## config.mk

```make
export PLATFORM = asap7
export DESIGN_NAME = out_channel_reader_flat
export DESIGN_NICKNAME = d
export VERILOG_FILES = /design/src/rtl/out_channel_reader_if.sv /design/src/rtl/out_channel_reader.sv /design/src/flat_wrapper.sv
export SDC_FILE = /design/constraint.sdc
export NUM_CORES = 1
export LEC_CHECK = 0
export ABC_AREA = 1
export BUFFER_PORTS_ARGS = -buffer_cell BUFx2_ASAP7_75t_R
export CAP_MARGIN = 20
export CORE_ASPECT_RATIO = 0.7
export CORE_MARGIN = 1
export CORE_UTILIZATION = 50
export CORNER = BC
export DETAILED_ROUTE_END_ITERATION = 10
export PLACE_DENSITY = 0.77
export SLEW_MARGIN = 30
export SYNTH_ARGS = -nofsm -noshare
export SYNTH_HDL_FRONTEND = slang
export SYNTH_SLANG_ARGS = --single-unit
```

## constraint.sdc

```tcl
# times in ps, capacitances in fF
create_clock -name clock -period 265 [get_ports clock]
set_input_delay 26.5 -clock clock [delete_from_list [all_inputs] [get_ports clock]]
set_output_delay 26.5 -clock clock [all_outputs]
set_load 3 [all_outputs]
```

## src/rtl/out_channel_reader_if.sv

```systemverilog
// Bundles the expected-table load port, run control, out-channel handshake and result signals.
// CAPTURE_READBACK_EN adds the capture readback port (readAddr/readData).
interface out_channel_reader_if #(
  parameter int MemoryElementWidth = 12,
  parameter int CountWidth = 8
);
  logic                          expectWe;
  logic [CountWidth-1:0]         expectAddr;
  logic [MemoryElementWidth-1:0] expectData;
  logic [CountWidth-1:0]         expectCount;
  logic                          start;
  logic                          outValid;
  logic [MemoryElementWidth-1:0] outData;
  logic                          outReady;
  logic                          finished;
  logic                          success;
  logic                          timedOut;
  logic [CountWidth-1:0]         received;
  logic [CountWidth-1:0]         mismatchIndex;
`ifdef CAPTURE_READBACK_EN
  logic [CountWidth-1:0]         readAddr;
  logic [MemoryElementWidth-1:0] readData;
`endif

  modport master (
    output expectWe, expectAddr, expectData, expectCount, start, outValid, outData,
`ifdef CAPTURE_READBACK_EN
    output readAddr,
    input  readData,
`endif
    input  outReady, finished, success, timedOut, received, mismatchIndex
  );

  modport slave (
    input  expectWe, expectAddr, expectData, expectCount, start, outValid, outData,
`ifdef CAPTURE_READBACK_EN
    input  readAddr,
    output readData,
`endif
    output outReady, finished, success, timedOut, received, mismatchIndex
  );
endinterface

```

## src/rtl/out_channel_reader.sv

```systemverilog
// Receives the machine's out-channel words and compares them in order against a preloaded table.
// Optional feature macro CAPTURE_READBACK_EN: capture buffer of accepted words with registered readback.
module out_channel_reader #(
  parameter int MemoryElementWidth = 12,
  parameter int NExpect = 16,
  parameter int TimeoutCycles = 1000,
  parameter int CountWidth = 8
) (
  input logic                 clock,
  input logic                 reset,
  out_channel_reader_if.slave bus
);
  localparam int AddrWidth = (NExpect > 1) ? $clog2(NExpect) : 1;
  localparam int IdleWidth = $clog2(TimeoutCycles + 1);
  localparam logic [CountWidth-1:0] DepthCount = CountWidth'(NExpect);
  localparam logic [CountWidth-1:0] NoMismatch = '1;
  localparam logic [IdleWidth-1:0]  IdleLast   = IdleWidth'(TimeoutCycles - 1);

  typedef enum logic [1:0] {IDLE, RUN, DONE} state_t;

  state_t                        state_reg;
  logic [MemoryElementWidth-1:0] expect_mem [NExpect];
  logic [CountWidth-1:0]         count_reg;
  logic [CountWidth-1:0]         received_reg;
  logic [CountWidth-1:0]         mismatch_reg;
  logic [CountWidth-1:0]         mismatch_next;
  logic [CountWidth-1:0]         received_inc;
  logic [CountWidth-1:0]         count_clamped;
  logic [IdleWidth-1:0]          idle_reg;
  logic                          finished_reg;
  logic                          success_reg;
  logic                          timed_out_reg;
  logic                          out_ready;
  logic                          transfer;
  logic [MemoryElementWidth-1:0] expected_word;

  assign received_inc  = received_reg + CountWidth'(1);
  assign count_clamped = (bus.expectCount > DepthCount) ? DepthCount : bus.expectCount;
  // Ready is masked once the count is met so a zero-length run never swallows a word.
  assign out_ready     = (state_reg == RUN) && (received_reg != count_reg);
  assign transfer      = out_ready && bus.outValid;
  assign expected_word = expect_mem[received_reg[AddrWidth-1:0]];

  always_comb begin
    mismatch_next = mismatch_reg;
    if (mismatch_reg == NoMismatch && bus.outData != expected_word) begin
      mismatch_next = received_reg;
    end
  end

  // Table contents survive reset; loading is only possible while idle.
  always_ff @(posedge clock) begin
    if (state_reg == IDLE && bus.expectWe && bus.expectAddr < DepthCount) begin
      expect_mem[bus.expectAddr[AddrWidth-1:0]] <= bus.expectData;
    end
  end

  always_ff @(posedge clock) begin
    if (!reset) begin
      state_reg     <= IDLE;
      count_reg     <= '0;
      received_reg  <= '0;
      mismatch_reg  <= NoMismatch;
      idle_reg      <= '0;
      finished_reg  <= 1'b0;
      success_reg   <= 1'b0;
      timed_out_reg <= 1'b0;
    end else begin
      case (state_reg)
        IDLE, DONE: begin
          if (bus.start) begin
            state_reg     <= RUN;
            count_reg     <= count_clamped;
            received_reg  <= '0;
            mismatch_reg  <= NoMismatch;
            idle_reg      <= '0;
            finished_reg  <= 1'b0;
            success_reg   <= 1'b0;
            timed_out_reg <= 1'b0;
          end
        end
        RUN: begin
          if (transfer) begin
            received_reg <= received_inc;
            mismatch_reg <= mismatch_next;
            idle_reg     <= '0;
            if (received_inc == count_reg) begin
              state_reg    <= DONE;
              finished_reg <= 1'b1;
              success_reg  <= (mismatch_next == NoMismatch);
            end
          end else if (received_reg == count_reg) begin
            state_reg    <= DONE;
            finished_reg <= 1'b1;
            success_reg  <= (mismatch_reg == NoMismatch);
          end else if (idle_reg == IdleLast) begin
            idle_reg      <= idle_reg + IdleWidth'(1);
            state_reg     <= DONE;
            finished_reg  <= 1'b1;
            success_reg   <= 1'b0;
            timed_out_reg <= 1'b1;
          end else begin
            idle_reg <= idle_reg + IdleWidth'(1);
          end
        end
        default: state_reg <= IDLE;
      endcase
    end
  end

  assign bus.outReady      = out_ready;
  assign bus.finished      = finished_reg;
  assign bus.success       = success_reg;
  assign bus.timedOut      = timed_out_reg;
  assign bus.received      = received_reg;
  assign bus.mismatchIndex = mismatch_reg;

`ifdef CAPTURE_READBACK_EN
  logic [MemoryElementWidth-1:0] capture_mem [NExpect];
  logic [MemoryElementWidth-1:0] capture_q_reg;
  logic                          read_hit_reg;

  always_ff @(posedge clock) begin
    if (transfer) begin
      capture_mem[received_reg[AddrWidth-1:0]] <= bus.outData;
    end
    capture_q_reg <= capture_mem[bus.readAddr[AddrWidth-1:0]];
  end

  // Out-of-range reads are masked after the RAM register so the array still maps to block RAM.
  always_ff @(posedge clock) begin
    if (!reset) begin
      read_hit_reg <= 1'b0;
    end else begin
      read_hit_reg <= (bus.readAddr < count_reg);
    end
  end

  assign bus.readData = read_hit_reg ? capture_q_reg : '0;
`endif
endmodule

```

## src/flat_wrapper.sv

```systemverilog
// flat-port wrapper written by rule: the top's interface ports become plain ports
module out_channel_reader_flat 
#(
  parameter int MemoryElementWidth = 12,
  parameter int NExpect = 16,
  parameter int TimeoutCycles = 1000,
  parameter int CountWidth = 8
)
  (clock, reset, bus_expectWe, bus_expectAddr, bus_expectData, bus_expectCount, bus_start, bus_outValid, bus_outData, bus_outReady, bus_finished, bus_success, bus_timedOut, bus_received, bus_mismatchIndex);
  out_channel_reader_if #(.MemoryElementWidth(MemoryElementWidth), .CountWidth(CountWidth)) bus_i ();
  input logic clock;
  input logic reset;
  input wire logic [$bits(bus_i.expectWe)-1:0] bus_expectWe;
  input wire logic [$bits(bus_i.expectAddr)-1:0] bus_expectAddr;
  input wire logic [$bits(bus_i.expectData)-1:0] bus_expectData;
  input wire logic [$bits(bus_i.expectCount)-1:0] bus_expectCount;
  input wire logic [$bits(bus_i.start)-1:0] bus_start;
  input wire logic [$bits(bus_i.outValid)-1:0] bus_outValid;
  input wire logic [$bits(bus_i.outData)-1:0] bus_outData;
  output wire logic [$bits(bus_i.outReady)-1:0] bus_outReady;
  output wire logic [$bits(bus_i.finished)-1:0] bus_finished;
  output wire logic [$bits(bus_i.success)-1:0] bus_success;
  output wire logic [$bits(bus_i.timedOut)-1:0] bus_timedOut;
  output wire logic [$bits(bus_i.received)-1:0] bus_received;
  output wire logic [$bits(bus_i.mismatchIndex)-1:0] bus_mismatchIndex;
  assign bus_i.expectWe = bus_expectWe;
  assign bus_i.expectAddr = bus_expectAddr;
  assign bus_i.expectData = bus_expectData;
  assign bus_i.expectCount = bus_expectCount;
  assign bus_i.start = bus_start;
  assign bus_i.outValid = bus_outValid;
  assign bus_i.outData = bus_outData;
  assign bus_outReady = bus_i.outReady;
  assign bus_finished = bus_i.finished;
  assign bus_success = bus_i.success;
  assign bus_timedOut = bus_i.timedOut;
  assign bus_received = bus_i.received;
  assign bus_mismatchIndex = bus_i.mismatchIndex;
  out_channel_reader #(.MemoryElementWidth(MemoryElementWidth), .NExpect(NExpect), .TimeoutCycles(TimeoutCycles), .CountWidth(CountWidth)) u_core (.clock(clock), .reset(reset), .bus(bus_i));
endmodule
```

## asap7_excerpts/config.mk

```make
# From asap7/config.mk (excerpt)
# A value set with ?= is a default, which the design's own settings replace.
export DONT_USE_CELLS          = *x1p*_ASAP7* *xp*_ASAP7*
export DONT_USE_CELLS          += SDF* ICG*
export PLACE_DENSITY ?= 0.60
export MIN_ROUTING_LAYER       ?= M2
export MIN_CLK_ROUTING_LAYER   ?= M4
export MAX_ROUTING_LAYER       ?= M7
```

## asap7_excerpts/tech.lef

```lef
# From asap7/lef/asap7_tech_1x_201209.lef (excerpt)
LAYER M2
  TYPE ROUTING ;
  DIRECTION HORIZONTAL ;
  WIDTH 0.018 ;
  PITCH 0.045 0.036 ;
END M2
LAYER M3
  TYPE ROUTING ;
  DIRECTION VERTICAL ;
  PITCH 0.036 ;
  WIDTH 0.018 ;
END M3
LAYER M4
  TYPE ROUTING ;
  DIRECTION HORIZONTAL ;
  PITCH 0.048 ;
  WIDTH 0.024 ;
END M4
LAYER M5
  TYPE ROUTING ;
  DIRECTION VERTICAL ;
  PITCH 0.048 ;
  WIDTH 0.024 ;
END M5
LAYER M6
  TYPE ROUTING ;
  DIRECTION HORIZONTAL ;
  PITCH 0.064 ;
  WIDTH 0.032 ;
END M6
LAYER M7
  TYPE ROUTING ;
  DIRECTION VERTICAL ;
  PITCH 0.064 ;
  WIDTH 0.032 ;
  TYPE ROUTING ;
  DIRECTION VERTICAL ;
END M7
# From asap7/lef/asap7sc7p5t_28_R_1x_220121a.lef (excerpt)
SITE asap7sc7p5t
  CLASS CORE ;
  SIZE 0.054 BY 0.270 ;
END asap7sc7p5t
```

## asap7_excerpts/setRC.tcl

```tcl
# From asap7/setRC.tcl (excerpt)
# Resistance in kohm and capacitance in fF, per um of wire. Final timing uses extracted values instead.
set_layer_rc -layer M2 -resistance 4.62311E-02 -capacitance 1.84542E-01
set_layer_rc -layer M3 -resistance 3.63251E-02 -capacitance 1.53955E-01
set_layer_rc -layer M4 -resistance 2.03083E-02 -capacitance 1.89434E-01
set_layer_rc -layer M5 -resistance 1.93005E-02 -capacitance 1.71593E-01
set_layer_rc -layer M6 -resistance 1.18619E-02 -capacitance 1.76146E-01
set_layer_rc -layer M7 -resistance 1.25311E-02 -capacitance 1.47030E-01
set_wire_rc -signal -resistance 3.23151E-02 -capacitance 1.73323E-01
set_wire_rc -clock -resistance 5.13971E-02 -capacitance 1.44549E-01
```

## asap7_excerpts/cells.lib

```liberty
/* An excerpt, not the whole library; the values are those that the flow read. It holds, for a
   selection of cell families, the type with the most total area after synthesis of run 1. Some
   cells of the worst setup path after layout of run 1 are included. Delay tables are given for some
   arcs of that path. The other tables are samples, cut to their first index points. Units and
   nominal conditions, the same in each file, are given once. Everything else is left out. */
/* asap7/lib/NLDM/asap7sc7p5t_INVBUF_RVT_FF_nldm_220122.lib.gz */
library (asap7sc7p5t_INVBUF_RVT_FF_nldm_211120) {
  delay_model : table_lookup;
  capacitive_load_unit (1,ff);
  leakage_power_unit : "1pW";
  time_unit : "1ps";
  voltage_unit : "1V";
  nom_temperature : 0;
  nom_voltage : 0.77;
  operating_conditions (PVT_0P77V_0C) {
    process : 1;
    temperature : 0;
    voltage : 0.77;
  }
  lu_table_template (delay_template_7x7_x1) {
    variable_1 : input_net_transition;
    variable_2 : total_output_net_capacitance;
  }
  cell (INVx3_ASAP7_75t_R) {
    area : 0.0729;
    pin (Y) {
      direction : output;
      function : "!A";
      timing () {
        related_pin : "A";
        timing_sense : negative_unate;
        timing_type : combinational;
        cell_rise (delay_template_7x7_x1) {
          index_1 ("5, 10, 20, 40, 80, 160, 320");
          index_2 ("1.44, 2.88, 5.76, 11.52, 23.04, 46.08, 92.16");
          values ( \
            "4.33433, 5.65107, 8.23892, 13.3623, 23.5217, 43.7981, 84.3737", \
            "5.52383, 7.24391, 9.95335, 15.153, 25.1597, 45.4934, 86.1484", \
            "7.22276, 9.47072, 13.0249, 18.538, 28.7518, 48.9035, 89.4119", \
            "9.57215, 12.661, 17.4437, 24.6843, 35.7871, 55.9873, 96.3347", \
            "12.9264, 17.0005, 23.4641, 32.9358, 47.7739, 70.1984, 110.854", \
            "17.9092, 23.2924, 31.8372, 44.9038, 64.3855, 94.2093, 139.247", \
            "25.3584, 32.4478, 43.6872, 61.1956, 87.5443, 127.245, 186.824" \
          );
        }
      }
    }
    pin (A) {
      direction : input;
      capacitance : 1.95945;
    }
  }
}
/* asap7/lib/NLDM/asap7sc7p5t_SIMPLE_RVT_FF_nldm_211120.lib.gz */
library (asap7sc7p5t_SIMPLE_RVT_FF_nldm_250407) {
  power_lut_template (power_template_7x7) {
    variable_1 : input_transition_time;
    variable_2 : total_output_net_capacitance;
  }
  cell (NAND2x1_ASAP7_75t_R) {
    area : 0.08748;
    cell_leakage_power : 73.0228;
    leakage_power () {
      value : 73.0228;
    }
    pin (Y) {
      direction : output;
      function : "(!A) + (!B)";
      internal_power () {
        related_pin : "B";
        rise_power (power_template_7x7) {
          index_1 ("5, 10, 20");
          index_2 ("0.72, 1.44");
          values ( \
            "0.258992, 0.283162", \
            "0.236216, 0.257186", \
            "0.228164, 0.240709" \
          );
        }
      }
    }
    pin (A) {
      direction : input;
      capacitance : 1.07898;
    }
    pin (B) {
      direction : input;
      capacitance : 1.08055;
    }
  }
  cell (NOR2x1_ASAP7_75t_R) {
    area : 0.08748;
    cell_leakage_power : 45.8729;
    leakage_power () {
      value : 45.8729;
    }
    pin (Y) {
      direction : output;
      function : "(!A * !B)";
    }
    pin (A) {
      direction : input;
      capacitance : 1.08944;
    }
    pin (B) {
      direction : input;
      capacitance : 1.10419;
    }
  }
}
/* asap7/lib/NLDM/asap7sc7p5t_SEQ_RVT_FF_nldm_220123.lib */
library (asap7sc7p5t_SEQ_RVT_FF_nldm_220123) {
  lu_table_template (delay_template_7x7) {
    variable_1 : input_net_transition;
    variable_2 : total_output_net_capacitance;
  }
  power_lut_template (passive_power_template_7x1) {
    variable_1 : input_transition_time;
  }
  cell (DFFHQNx1_ASAP7_75t_R) {
    area : 0.2916;
    leakage_power () {
      value : 150.698;
    }
    pin (QN) {
      direction : output;
      function : "IQN";
    }
    pin (CLK) {
      direction : input;
      capacitance : 0.52201;
      internal_power () {
        when : "(!D * !QN)";
        fall_power (passive_power_template_7x1) {
          index_1 ("5, 10, 20");
          values ( \
            "0.729938, 0.724046, 0.718802" \
          );
        }
      }
    }
    pin (D) {
      direction : input;
      capacitance : 0.62135;
    }
    ff (IQN,IQNN) {
      clocked_on : "CLK";
      next_state : "!D";
    }
  }
  cell (DFFHQNx3_ASAP7_75t_R) {
    area : 0.32076;
    pin (QN) {
      direction : output;
      function : "IQN";
      timing () {
        related_pin : "CLK";
        timing_sense : non_unate;
        timing_type : rising_edge;
        cell_fall (delay_template_7x7) {
          index_1 ("5, 10, 20, 40, 80, 160, 320");
          index_2 ("1.44, 2.88, 5.76, 11.52, 23.04, 46.08, 92.16");
          values ( \
            "45.9296, 49.1891, 54.5272, 62.8761, 75.4784, 96.2935, 133.719", \
            "47.4838, 50.7415, 56.0784, 64.429, 77.0307, 97.8487, 135.27", \
            "50.23, 53.4892, 58.8273, 67.1793, 79.7628, 100.596, 138.019", \
            "54.1743, 57.4321, 62.7642, 71.1176, 83.7123, 104.538, 141.963", \
            "59.3626, 62.6283, 67.9626, 76.3194, 88.9156, 109.748, 147.173", \
            "65.972, 69.2251, 74.5585, 82.9067, 95.5127, 116.288, 153.735", \
            "74.0759, 77.332, 82.6652, 91.0135, 103.606, 124.422, 161.846" \
          );
        }
      }
    }
    pin (CLK) {
      direction : input;
      capacitance : 0.522174;
    }
    pin (D) {
      direction : input;
      capacitance : 0.621641;
    }
    ff (IQN,IQNN) {
      clocked_on : "CLK";
      next_state : "!D";
    }
  }
}
```

Word level (Yosys, flattened, before mapping)
Memory sizes are Yosys's and may differ from the RTL's. A register that Yosys moved wholly into a read port is not among the register bits.
Cells that the tools add are included.
{"block": "totals", "reg_bits": 39, "ram_bits": 192, "inputBits": 45, "memories": 1}
{"memory": "u_core.expect_mem", "depth": 16, "word_bits": 12, "rd": 1, "rd_clocked_by_memory_dff": 1, "write_ports": 1, "line": "out_channel_reader.sv:22", "source": "logic [MemoryElementWidth-1:0] expect_mem [NExpect];"}
{"block": "classes", "add_sub_neg": 2, "magnitude_cmp": 2, "n_eq_ne": 17, "muxes": 36, "reduce_logical": 14}
{"op": "$mux W8", "n": 6}
{"op": "$pmux W8 S2", "n": 2}
{"op": "$mux W10", "n": 3}
{"op": "$pmux W10 S2", "n": 1}
{"op": "$eq A8 B8 Y1", "n": 2}
{"op": "$eq A8 B8 Y1 const B", "n": 2}
{"op": "$mux W1", "n": 13}
{"op": "$ne A12 B12 Y1", "n": 1}
{"op": "$add A10 B1 Y10 const B", "n": 1}
{"op": "$eq A10 B10 Y1 const B", "n": 1}
{"op": "$mux W2", "n": 5}
{"op": "$reduce_and A3 Y1", "n": 3}
{"op": "$add A8 B1 Y8 const B", "n": 1}
{"op": "$gt A8 B5 Y1 const B", "n": 1}
{"op": "$lt A8 B5 Y1 const B", "n": 1}
{"op": "$mux W4", "n": 2}
{"op": "$ne A2 B2 Y1 const B", "n": 4}
{"op": "$ne A8 B8 Y1", "n": 1}
{"op": "$pmux W1 S2", "n": 3}
{"op": "$logic_and A1 B1 Y1", "n": 5}
{"op": "$reduce_and A5 Y1", "n": 1}
{"op": "$ne A4 B3 Y1 const B", "n": 1}
{"op": "$pmux W2 S2", "n": 1}
{"op": "$reduce_and A4 Y1", "n": 1}
{"op": "9 further kinds", "n": 9}

Logic depth before layout (Yosys ltp)
Gate-level depths: netlist of run 1.
{"block": "logic_depth", "depth_word": 7, "mapped_depth": 21, "ltp_nobuf": 19}

Worst setup path after synthesis of run 1
OpenSTA, ideal clock, no wires.
{"block": "synth_timing", "path_type": "reg2reg", "start": "reg (tool-made name)", "end": "reg u_core.success_reg, in the netlist u_core.bus.success", "setup_ps": 11.3, "t_arrival_ps": 288.5, "required_time_ps": 253.7, "slack_ps": -34.8, "stages_incl_launch_ff": 21, "path_buffers": 2, "period_less_slack_ps": 299.8, "cell_sequence": "DFFHQNx1 -> BUFx6f -> BUFx3 -> AOI21x1 -> OAI21x1 -> NAND2x1 -> INVx1 -> NOR2x1 -> OAI21x1 -> NAND2x1 -> NOR2x1 -> NAND2x1 -> NOR2x1 -> AOI21x1 -> NAND2x1 -> NAND2x1 -> NOR2x1 -> NAND2x1 -> OAI21x1 -> NAND2x1 -> AOI21x1"}
{"element": "to (signal assigned)", "line": "out_channel_reader.sv:90", "source": "success_reg <= (mismatch_next == NoMismatch);"}
{"element": "to (signal assigned)", "line": "out_channel_reader.sv:95", "source": "success_reg <= (mismatch_reg == NoMismatch);"}
{"element": "to (decl)", "line": "out_channel_reader.sv:31", "source": "logic success_reg;"}

Use of the excerpt's cells after synthesis of run 1
{"lib_cell": "DFFHQNx1", "n": 232, "area_um2": 67.651}
{"lib_cell": "NAND2x1", "n": 218, "area_um2": 19.071}
{"lib_cell": "NOR2x1", "n": 199, "area_um2": 17.409}
{"lib_cell": "INVx3", "n": 1, "area_um2": 0.073}
{"lib_cell": "types not in the excerpt (30)", "n": 981, "area_um2": 87.101}
{"lib_cell": "all cells", "n": 1631, "area_um2": 191.304}

Cell delays on the worst setup path of the routed design of run 1
Loads are pin plus wire capacitance. Wire resistance can move a delay away from a plain table lookup.
{"block": "layout_launch", "path_type": "reg2reg", "launch_clock_arrival_ps": 63.3}
{"lib_cell": "DFFHQNx3", "pins": "CLK->QN", "edge_in_out": "rise->fall", "wire_delay_in_ps": 0.0, "input_transition_ps": 14.7, "fanout": 3, "load_cap_fF": 7.31, "arc_delay_ps": 59.5}
{"lib_cell": "INVx3", "pins": "A->Y", "edge_in_out": "fall->rise", "wire_delay_in_ps": 0.3, "input_transition_ps": 30.9, "fanout": 4, "load_cap_fF": 5.18, "arc_delay_ps": 14.4}
{"lib_cell": "BUFx6f", "pins": "A->Y", "edge_in_out": "rise->rise", "wire_delay_in_ps": 0.4, "input_transition_ps": 18.6, "fanout": 8, "load_cap_fF": 9.54, "arc_delay_ps": 16.9}
{"lib_cell": "BUFx6f", "pins": "A->Y", "edge_in_out": "rise->rise", "wire_delay_in_ps": 4.1, "input_transition_ps": 19.2, "fanout": 11, "load_cap_fF": 10.46, "arc_delay_ps": 18.3}
{"lib_cell": "AOI21x1", "pins": "A2->Y", "edge_in_out": "rise->fall", "wire_delay_in_ps": 1.4, "input_transition_ps": 15.9, "fanout": 1, "load_cap_fF": 0.74, "arc_delay_ps": 7.7}
{"lib_cell": "AO21x1", "pins": "A2->Y", "edge_in_out": "fall->fall", "wire_delay_in_ps": 0.1, "input_transition_ps": 13.9, "fanout": 2, "load_cap_fF": 2.24, "arc_delay_ps": 20.0}
{"lib_cell": "OR2x2", "pins": "A->Y", "edge_in_out": "fall->fall", "wire_delay_in_ps": 0.3, "input_transition_ps": 15.8, "fanout": 1, "load_cap_fF": 1.28, "arc_delay_ps": 18.8}
{"lib_cell": "AOI21x1", "pins": "A1->Y", "edge_in_out": "fall->rise", "wire_delay_in_ps": 0.1, "input_transition_ps": 7.6, "fanout": 2, "load_cap_fF": 2.01, "arc_delay_ps": 11.0}
{"lib_cell": "OAI21x1", "pins": "A2->Y", "edge_in_out": "rise->fall", "wire_delay_in_ps": 0.1, "input_transition_ps": 19.2, "fanout": 1, "load_cap_fF": 1.34, "arc_delay_ps": 9.7}
{"lib_cell": "NAND2x1", "pins": "B->Y", "edge_in_out": "fall->rise", "wire_delay_in_ps": 0.2, "input_transition_ps": 13.7, "fanout": 1, "load_cap_fF": 1.46, "arc_delay_ps": 11.0}
{"lib_cell": "NAND2x1", "pins": "B->Y", "edge_in_out": "rise->fall", "wire_delay_in_ps": 0.2, "input_transition_ps": 14.6, "fanout": 1, "load_cap_fF": 2.25, "arc_delay_ps": 10.6}
{"lib_cell": "NOR2x1", "pins": "B->Y", "edge_in_out": "fall->rise", "wire_delay_in_ps": 0.6, "input_transition_ps": 15.1, "fanout": 1, "load_cap_fF": 2.55, "arc_delay_ps": 13.6}
{"lib_cell": "AOI21x1", "pins": "A2->Y", "edge_in_out": "rise->fall", "wire_delay_in_ps": 0.7, "input_transition_ps": 20.1, "fanout": 1, "load_cap_fF": 1.84, "arc_delay_ps": 10.9}
{"lib_cell": "BUFx6f", "pins": "A->Y", "edge_in_out": "fall->fall", "wire_delay_in_ps": 0.2, "input_transition_ps": 14.5, "fanout": 7, "load_cap_fF": 8.17, "arc_delay_ps": 16.9}
{"lib_cell": "NAND2x1", "pins": "A->Y", "edge_in_out": "fall->rise", "wire_delay_in_ps": 1.3, "input_transition_ps": 12.1, "fanout": 1, "load_cap_fF": 1.27, "arc_delay_ps": 11.6}
{"lib_cell": "NAND2x1", "pins": "A->Y", "edge_in_out": "rise->fall", "wire_delay_in_ps": 0.1, "input_transition_ps": 13.5, "fanout": 2, "load_cap_fF": 2.02, "arc_delay_ps": 9.9}
{"lib_cell": "NOR2x1", "pins": "A->Y", "edge_in_out": "fall->rise", "wire_delay_in_ps": 0.2, "input_transition_ps": 15.1, "fanout": 1, "load_cap_fF": 1.15, "arc_delay_ps": 10.2}
{"lib_cell": "NAND2x1", "pins": "B->Y", "edge_in_out": "rise->fall", "wire_delay_in_ps": 0.1, "input_transition_ps": 12.2, "fanout": 1, "load_cap_fF": 1.32, "arc_delay_ps": 8.1}
{"lib_cell": "OAI21x1", "pins": "A2->Y", "edge_in_out": "fall->rise", "wire_delay_in_ps": 0.1, "input_transition_ps": 10.2, "fanout": 1, "load_cap_fF": 1.54, "arc_delay_ps": 10.9}
{"lib_cell": "NAND2x1", "pins": "B->Y", "edge_in_out": "rise->fall", "wire_delay_in_ps": 0.2, "input_transition_ps": 15.1, "fanout": 1, "load_cap_fF": 1.18, "arc_delay_ps": 8.2}
{"lib_cell": "AOI21x1", "pins": "A2->Y", "edge_in_out": "fall->rise", "wire_delay_in_ps": 0.1, "input_transition_ps": 11.9, "fanout": 1, "load_cap_fF": 0.78, "arc_delay_ps": 9.3}
{"block": "layout_path_end", "t_arrival_ps": 381.7, "required_time_ps": 316.6, "slack_ps": -65.1}

==> results of run 1 <==
-- routing by layer --
layer | vias to the layer above | global-route usage
M1 | 5676 | -
M2 | 7736 | 0.280
M3 | 840 | 0.217
M4 | 84 | 0.0197
M5 | 2 | 0.0172
M6 | 0 | 0
M7 | - | 0
-- worst min path at each step --
stage / slack, ps / cells after the start / endpoint / start
5_1_grt: 2 / 3 / u_core.expect_mem[13][11] / bus_expectData[11]
3_5_place_dp: 43 / 1 / u_core.count_reg[4] / u_core.count_reg[4]
3_3_place_gp: 43 / 1 / u_core.count_reg[4] / u_core.count_reg[4]
6_report: 4 / 3 / u_core.expect_mem[13][11] / bus_expectData[11]
4_1_cts: 4 / 3 / u_core.expect_mem[12][4] / bus_expectData[4]
2_1_floorplan: 30 / 1 / u_core.expect_mem[0][11] / bus_expectData[11]
-- stage by stage --
step	setup TNS [ps]	area (µm²)	setup slack [ps]	hold WS [ps]
global route	-446	221	-75.1	1.65
detailed placement	-335	211	-64.1	43.2
floorplan	-32.0	192	-32.0	30.1
finish	-363	221	-65.1	3.72
CTS	-313	221	-59.1	3.78
global placement	-311	211	-59.2	43.1
-- cell families (layout without fill, tap and decap cells) --
family / after synthesis / after routing / synth area share
compound gates: 529 / 529 / 0.290
xor+xnor: 13 / 13 / 0.0109
buf+inv: 325 / 565 / 0.0983
flops: 232 / 232 / 0.354
simple gates: 532 / 532 / 0.247
-- layout by cell type, fill, tap and decap left out, types with 33 or more instances in the layout --
cell type  synthesis  layout
BUFx3             16     184
INVx1            220     217
BUFx2             64      96
AOI21x1          124     124
AO21x1           179     179
AND3x1            44      44
AND2x2            47      47
OAI21x1          124     124
BUFx6f            10      33
OA21x2            83      83
NOR2x1           199     197
DFFHQNx1         232     228
NAND2x1          218     218
-- cells in the mapped netlist (2+ instances only) --
| cell | instances |
|---|---|
| OR2x2 | 5 |
| AND2x2 | 47 |
| NOR2x1 | 199 |
| OAI21x1 | 124 |
| DFFHQNx1 | 232 |
| BUFx2 | 64 |
| OR4x1 | 2 |
| AO21x1 | 179 |
| OA211x2 | 6 |
| AO32x1 | 9 |
| BUFx6f | 10 |
| BUFx3 | 16 |
| AOI21x1 | 124 |
| AND3x1 | 44 |
| AND4x1 | 4 |
| XOR2x2 | 9 |
| AND5x1 | 5 |
| OA21x2 | 83 |
| NAND2x1 | 218 |
| BUFx4f | 8 |
| NOR3x1 | 2 |
| INVx2 | 3 |
| XNOR2x2 | 4 |
| NAND3x1 | 5 |
| INVx1 | 220 |
-- worst reg2reg max path, stage by stage (launching register included) --
cell,delay [ps]
DFFHQNx3,59
INVx3,15
BUFx6f,17
BUFx6f,22
AOI21x1,9
AO21x1,20
OR2x2,19
AOI21x1,11
OAI21x1,10
NAND2x1,11
NAND2x1,11
NOR2x1,14
AOI21x1,12
BUFx6f,17
NAND2x1,13
NAND2x1,10
NOR2x1,10
NAND2x1,8
OAI21x1,11
NAND2x1,8
AOI21x1,9
-- cell type report --
type	instances	area, µm²
clock buffers	19	5.28
fillers	1903	157
repair buffers	317	29.0
well taps	120	3.50
clock inverters	5	0.860
multi-input cells	1074	105
inverters	224	9.96
flip-flops and latches	232	67.7
-- timing repair --
item	in CTS	in global routing
gates resized for setup	8	2
hold buffers	32	0
endpoints found under the hold margin	138	0
endpoints found under the setup margin	9	18
pin swaps	2	1
setup buffers	3	5
-- report_power, final --
| part | total [mW] | switching, mW | internal, mW |
|---|---|---|---|
| sequential | 1.46 | 0.0402 | 1.42 |
| clock | 1.08 | 0.504 | 0.571 |
| combinational | 0.512 | 0.265 | 0.248 |
==> impl_metrics.yaml, run 1 <==
run_status:
  status: "finished, violations left"
  violations: "negative setup slack"
cts:
  cts_made_buffers: 14
  cts_tree: "built"
  cts.reportedPaths.clkPinSlew_ps: 16
  clkSinkCount: 232
  cts_max_path_buffers: 3
  insertion_delay_ps: 66
  cts_max_level: 1
  root_buffer: "BUFx8"
placed_design:
  dp_hpwl_mm: 3.12
  gp_congestion: 0.604
  dp_cells: 1927
  port_buffers: 64
timing:
  maxSlewHeadroom: 0.734
  slew_violations: 0
  fmax_mhz: 3030
  fin_ws_ps: -65.1
  period_needed_ps: 330
  finClkSkew_ps: 6.83
  hold_violations: 0
  setup_viol: 9
  worst_slew_pin_slew_ps: 85.2
  rsz0062_at_grt: "true"
  timing.final.crit_share: 1.25
global_route:
  grt_max_degree: 27
  grt_pass1_vias: 13200
  grt_pass1_wl_mm: 6.65
  grt.total_usage: 0.110
  grt_overflow_total: 0
route:
  highest_layer: "M6"
  dr_wl_m4_um: 514
  firstDrtPassIters: 4
  ant_nets: 0
  wl_m3_mm: 2.00
  drtIter0Drc: 236
  routed_wl_mm: 4.27
  routedWlPerCell_um: 2.14
  drt-m2-wl_mm: 1.66
  drc: 0
  vias_per_cell: 7.20
  vias: 14300
logic_synthesis:
  yosysWarnings: 1
  avgSynthCellArea_um2: 0.117
  synthArstFlopShare: 0
  synth.distinct_cells: 34
  yosysTopAreaCell: "DFFHQNx1"
  yosys_most_used_dff: "DFFHQNx1"
  synth.top_cell.area_share: 0.354
  yosysSeqAreaShare: 0.354
  synth_area_um2: 191
  ys_ff_latch: 232
  ys_top_cells_by_area: "DFFHQNx1 (35%), NAND2x1 (10%), NOR2x1 (9.1%), AO21x1 (8.2%), AOI21x1 (7.6%)"
  syn_nets: 1676
  syn_inst: 1631
finish:
  drive_above_1_share: 0.272
  finalNonFillerCells: 1991
  antenna_cells: 0
  utilization: 0.585
  layout.nets: 1908
  largest_reg_flops: 192
  area_delta_synth_final_pct: 15.6
floorplan:
  dieHeight_um: 18.4
  start_util: 0.506
  die_w_um: 25.4
  core_um2: 378
  num_rows: 60
  ios: 65
  dieArea_um2: 466
worst_setup_path:
  worstPathCellList: "INVx3, BUFx6f, BUFx6f, AOI21x1, AO21x1, OR2x2, AOI21x1, OAI21x1, NAND2x1, NAND2x1, NOR2x1, AOI21x1, BUFx6f, NAND2x1, NAND2x1, NOR2x1, NAND2x1, OAI21x1, NAND2x1, AOI21x1"
  crit_arrival_ps: 382
  critPathSlowestCell: "DFFHQNx3"
  rr_endpoint: "u_core.bus.success"
  path_max_fanout: 11
  r2r_slack_ps: -65
  required_ps: 317
  cp-end-kind: "flop"
  crit_cells: 20
  slowest_delay_ps: 59
  crit_top_cell: "NAND2x1"
  crit_buf_inv: 4
  cp_top_family: "simple AND/OR/NAND/NOR gates"
  start_kind: "flop"
  reg2reg_depth: 20
  path_class: "reg2reg"
  crit_end: "u_core.bus.success"
pwr:
  ir_drop_mv: 6.15
  leakagePower_nw: 163
  fin_total_pwr_mw: 3.05
  power_per_cell_area_nw_per_um2: 13800
flow_run:
  cap_viol_max_count: 0
worst_hold_path:
  hold_class: "in2reg"
(Power assumes the default switching activity.)
==> run 2, diff against run 1 <==
--- a/config.mk
+++ b/config.mk
@@ -13,7 +13,7 @@
 export CORE_UTILIZATION = 50
 export CORNER = BC
 export DETAILED_ROUTE_END_ITERATION = 10
-export PLACE_DENSITY = 0.77
+export PLACE_DENSITY = 0.74
 export SLEW_MARGIN = 30
 export SYNTH_ARGS = -nofsm -noshare
 export SYNTH_HDL_FRONTEND = slang
==> constraint.sdc (replaced) <==
# times in ps, capacitances in fF
create_clock -name clock -period 430 [get_ports clock]
set_input_delay 43 -clock clock [delete_from_list [all_inputs] [get_ports clock]]
set_output_delay 43 -clock clock [all_outputs]
set_load 3 [all_outputs]
==> run 2 against run 1 <==
Against the previous run:
- the flow now finishes without violations
- fmax shrank 18%
- total power down 40%
- final cell count is 11% lower
- sequential share of layout area increased by 3.3 points
- largest power group unchanged
==> impl_metrics.yaml, run 2 (synthesis results as in run 1) <==
run_status:
  status: "complete, no violations"
cts:
  cts_setup_buffers: 0
  cts_made_buffers: 14
  root_buffer: "BUFx8"
  ctsResizeCount: 0
  cts_tree: "built"
  cts.reportedPaths.clkPinSlew_ps: 20
  cts_max_level: 1
  insertion_delay_ps: 65
  cts_max_path_buffers: 3
  clkSinkCount: 232
global_route:
  grt.busiest_layer: "M2"
  grt_max_degree: 63
  grt_use_m2: 0.283
  m4_usage: 0.0194
  grt_overflow_total: 0
  grt_pass1_vias: 11900
  grt.total_usage: 0.104
  grt_pass1_wl_mm: 6.29
  m3_usage: 0.191
timing:
  period_needed_ps: 404
  worst_slew_pin_slew_ps: 201
  finClkSkew_ps: 6.54
  setup_viol: 0
  fmax_mhz: 2480
  maxSlewHeadroom: 0.371
  timing.final.crit_share: 0.939
  slew_violations: 0
  hold_violations: 0
  tns_ps: 0
  rsz0062_at_grt: "false"
  fin_hold_ws_ps: 3.95
pwr:
  clockPowerShare: 0.372
  comb_power_share: 0.137
  ir_drop_mv: 4.15
  p_switching_mw: 0.477
  internal_power_mw: 1.36
  pwr-share-seq: 0.491
  leakagePower_nw: 135
  swShare: 0.260
  power_per_cell_area_nw_per_um2: 9210
  fin_total_pwr_mw: 1.84
finish:
  final_common_cell: "DFFHQNx1"
  mostFrequentLayoutCells: "DFFHQNx1 (229), INVx1 (220), NAND2x1 (218), NOR2x1 (199), AO21x1 (179)"
  fin_area_um2: 199
  drive_above_1_share: 0.168
  layout.nets: 1682
  largest_reg_flops: 192
  area_delta_synth_final_pct: 4.28
  antenna_cells: 0
worst_setup_path:
  critPathSlowestCell: "DFFHQNx3"
  crit_top_cell: "NAND2x1"
  start_kind: "flop"
  cp-end-kind: "flop"
  path_max_fanout: 62
  slowest_delay_ps: 63
  crit_arrival_ps: 456
  worstPathCellList: "BUFx6f, AO21x1, AO21x1, NAND2x1, INVx1, NOR2x1, OAI21x1, NAND2x1, NAND2x1, NOR2x1, AOI21x1, NAND2x1, NAND2x1, NOR2x1, NAND2x1, OAI21x1, NAND2x1, AOI21x1"
  required_ps: 482
  cp_top_family: "simple AND/OR/NAND/NOR gates"
  path_class: "reg2reg"
  crit_buf_inv: 2
floorplan:
  dieArea_um2: 466
  dieHeight_um: 18.4
  num_rows: 60
  ios: 65
  die_w_um: 25.4
  core_um2: 378
  start_util: 0.506
route:
  routedWlPerCell_um: 2.30
  ant_nets: 0
  vias_per_cell: 7.68
  firstDrtPassIters: 4
  vias: 13600
  routed_wl_mm: 4.06
  drc: 0
  drtIter0Drc: 217
worst_hold_path:
  min_from: "bus_expectData[0]"
  hold_class: "in2reg"
placed_design:
  dp_hpwl_mm: 2.75
  port_buffers: 64
  gp_congestion: 0.577
  dpl_cell_area_um2: 193
flow_run:
  cap_viol_max_count: 0
run 2: changes by cell type in the layout (fill, tap and decap cells not counted), moves of 2 or more:
cell	previous run	this run
BUFx12	1	3
INVx2	5	3
INVx1	217	220
BUFx12f	4	0
INVx3	4	2
BUFx2	96	71
NOR2x1	197	199
NOR2x2	2	0
BUFx6f	33	7
BUFx3	184	15
run 2: layer usage:
metal	vias to the layer above	wire length, µm
M1	5224	-
M3	899	1780
M6	0	0
M4	95	501
M2	7344	1670
M7	-	0
M5	0	105
run 2: repair_timing:
action / in CTS / in global routing
endpoints found under the hold margin: 5 / 0
hold buffers: 5 / 0
endpoints found under the setup margin: 0 / 0
run 2: metrics by stage:
step                setup WS, ps  std cells  utilization
global route                17.2       1765        0.528
CTS                         57.8       1765        0.528
global placement            56.5       1736        0.510
finish                      26.2       1765        0.528
floorplan                    130       1631            -
detailed placement          52.3       1736        0.510
run 2: worst paths after layout:
path,slack [ps],cells past startpoint,end
worst max register to register,26,18,u_core.bus.success
worst min register to register,44,1,u_core.count_reg[4]
worst min-delay path,4,2,u_core.expect_mem[13][0]
worst max-delay path,26,18,u_core.bus.success
run 2: worst register-to-register path: stages (launching register included):
cell and delay (ps):
DFFHQNx3 63, BUFx6f 28, AO21x1 99, AO21x1 18
NAND2x1 14, INVx1 11, NOR2x1 10, OAI21x1 12
NAND2x1 14, NAND2x1 8, NOR2x1 13, AOI21x1 26
NAND2x1 19, NAND2x1 13, NOR2x1 11, NAND2x1 9
OAI21x1 10, NAND2x1 8, AOI21x1 9
run 2: power groups by stage:
stage	Clock (mW)	Sequential, mW	Combinational, mW
after global placement	0	0.930	0.247
final	0.683	0.901	0.252
after global routing	0.712	0.902	0.264
after detailed placement	0	0.930	0.249
after floorplan	0	0.927	0.217
after CTS	0.688	0.903	0.251
run 2: layout make-up:
cell class                      count  area [µm²]
Multi-Input combinational cell   1074         105
Sequential cell                   232        67.7
Clock inverter                      2       0.423
Fill cell                        1889         178
Clock buffer                       22        5.77
Tap cell                          120        3.50
Inverter                          224        9.87
Timing Repair Buffer               91        7.36
==> run 3, diff against run 2 <==
--- a/config.mk
+++ b/config.mk
@@ -13,6 +13,7 @@
 export CORE_UTILIZATION = 50
 export CORNER = BC
 export DETAILED_ROUTE_END_ITERATION = 10
+export MAX_ROUTING_LAYER = M5
 export PLACE_DENSITY = 0.74
 export SLEW_MARGIN = 30
 export SYNTH_ARGS = -nofsm -noshare
==> run 3 against run 2 <==
Against the previous run:
- critical path type unchanged
- combinational power about the same
- sequential power about the same
- final cell count stayed put
- hold slack better by 2.2 ps
- die area is the same
- clock skew is 0.63 ps lower
- largest cell class unchanged
- highest routed layer unchanged
- non-clock buffer count rose by 3
- critical endpoint unchanged
==> impl_metrics.yaml, run 3 (synthesis results as in run 1) <==
floorplan:
  start_util: 0.506
  die_w_um: 25.4
  ios: 65
  num_rows: 60
  dieArea_um2: 466
  dieHeight_um: 18.4
  core_um2: 378
cts:
  cts_max_path_buffers: 3
  clkSinkCount: 232
  cts_max_level: 1
  insertion_delay_ps: 64
  cts_tree: "built"
  root_buffer: "BUFx8"
  cts.reportedPaths.clkPinSlew_ps: 22
  cts_setup_buffers: 0
  cts_made_buffers: 13
  ctsResizeCount: 0
finish:
  final_common_cell: "DFFHQNx1"
  antenna_cells: 0
  area_delta_synth_final_pct: 4.12
  mostFrequentLayoutCells: "DFFHQNx1 (229), INVx1 (220), NAND2x1 (218), NOR2x1 (199), AO21x1 (179)"
  drive_above_1_share: 0.168
  fin_area_um2: 199
  finalNonFillerCells: 1765
  layout.nets: 1684
  largest_reg_flops: 192
  fillers: 1907
placed_design:
  dp_slack_ps: 66.7
  dp_hpwl_mm: 2.77
  dpl_cell_area_um2: 193
  dp_cells: 1739
  port_buffers: 64
  gp_congestion: 0.650
timing:
  slew_violations: 0
  rsz0062_at_grt: "false"
  tns_ps: 0
  hold_violations: 0
  fmax_mhz: 2660
  finClkSkew_ps: 5.91
  fin_ws_ps: 53.6
  worst_slew_pin_slew_ps: 200
  timing.final.crit_share: 0.875
  maxSlewHeadroom: 0.374
  period_needed_ps: 376
  setup_viol: 0
pwr:
  comb_power_share: 0.141
  p_switching_mw: 0.464
  internal_power_mw: 1.32
  ir_drop_mv: 3.40
  power_per_cell_area_nw_per_um2: 8970
  clockPowerShare: 0.355
  pwr-share-seq: 0.504
  leakagePower_nw: 135
  fin_total_pwr_mw: 1.79
  swShare: 0.260
worst_setup_path:
  r2r_slack_ps: 54
  path_class: "reg2reg"
  crit_top_cell: "NAND2x1"
  path_max_fanout: 61
  slowest_delay_ps: 66
  critPathSlowestCell: "DFFHQNx3"
  start_kind: "flop"
  worstPathCellList: "BUFx6f, OA21x2, AOI21x1, AOI21x1, NAND2x1, INVx1, OAI21x1, NAND2x1, NAND2x1, NOR2x1, AOI21x1, NAND2x1, NAND2x1, NOR2x1, NAND2x1, OAI21x1, NAND2x1, AOI21x1"
  cp-end-kind: "flop"
  required_ps: 488
  cp_top_family: "simple AND/OR/NAND/NOR gates"
  crit_buf_inv: 2
  crit_arrival_ps: 434
route:
  drt-m2-wl_mm: 1.68
  vias_per_cell: 7.63
  routedWlPerCell_um: 2.31
  vias: 13500
  dr_wl_m4_um: 488
  drc: 0
  drtIter0Drc: 221
  ant_nets: 0
  wl_m3_mm: 1.80
  firstDrtPassIters: 4
  routed_wl_mm: 4.07
worst_hold_path:
  hold_class: "in2reg"
global_route:
  grt_max_degree: 62
  grt_pass1_wl_mm: 6.29
  grt_pass1_vias: 12000
  grt_overflow_total: 0
  grt.total_usage: 0.136
flow_run:
  cap_viol_max_count: 0
run_status:
  status: "complete, no violations"
run 3: cell types whose count changed in the layout (fill, tap and decap cells not counted):
cell and delta:
BUFx24 +1, CKINVDCx10 -1, CKINVDCx5p33 +1, BUFx12 -2
INVx3 -1, BUFx2 -1, BUFx16f -2, BUFx4f +2
BUFx6f +1, BUFx3 +2
run 3: worst register-to-register path, delay by kind of cell (launching register included):
family | cells | stage delay [ps]
AOI/OAI and AO/OA | 7 | 145
buffers and inverters | 2 | 42
DFF | 1 | 66
and+or+nand+nor | 9 | 120
run 3: routing by layer:
| layer | up-vias | part of all wire | global-route usage |
|---|---|---|---|
| M3 | 832 | 0.44 | 0.194 |
| M2 | 7329 | 0.41 | 0.281 |
| M5 | 0 | 0.025 | 0.0169 |
| M7 | - | 0 | - |
| M1 | 5226 | - | - |
| M4 | 88 | 0.12 | 0.0197 |
| M6 | 0 | 0 | - |
run 3: final cells by class:
| cell class | instances | area, µm² | area share |
|---|---|---|---|
| flip-flops and latches | 232 | 67.7 | 0.340 |
| repair buffers | 94 | 7.68 | 0.0386 |
| inverters | 224 | 9.87 | 0.0496 |
| clock buffers | 20 | 5.26 | 0.0264 |
| well taps | 120 | 3.50 | 0.0176 |
| clock inverters | 1 | 0.321 | 0.00161 |
| multi-input cells | 1074 | 105 | 0.526 |
run 3: final timing paths:
check / from / end / cells past startpoint
setup / recovery: flop / u_core.bus.success / 18
hold / removal: bus_expectData[4] / u_core.expect_mem[14][4] / 2
setup reg to reg: flop / u_core.bus.success / 18
hold reg to reg: u_core.count_reg[4] / u_core.count_reg[4] / 1
run 3: power groups by stage:
stage                     Sequential, mW  Clock, mW  Combinational [mW]
after global routing               0.902      0.659               0.264
final                              0.900      0.634               0.252
after global placement             0.930          0               0.247
after floorplan                    0.927          0               0.217
after CTS                          0.902      0.638               0.252
after detailed placement           0.930          0               0.250
run 3: metrics by stage:
stage / hold slack (ps) / util
after floorplan: 41.5 / -
final: 6.18 / 0.527
after CTS: 5.81 / 0.527
after global placement: 42.9 / 0.511
after global routing: 4.08 / 0.527
after detailed placement: 43.4 / 0.511
run 3: repair_timing:
item / 4_1_cts / 5_1_grt
endpoints found under the setup margin: 0 / 0
hold buffers: 5 / 0
endpoints found under the hold margin: 5 / 0
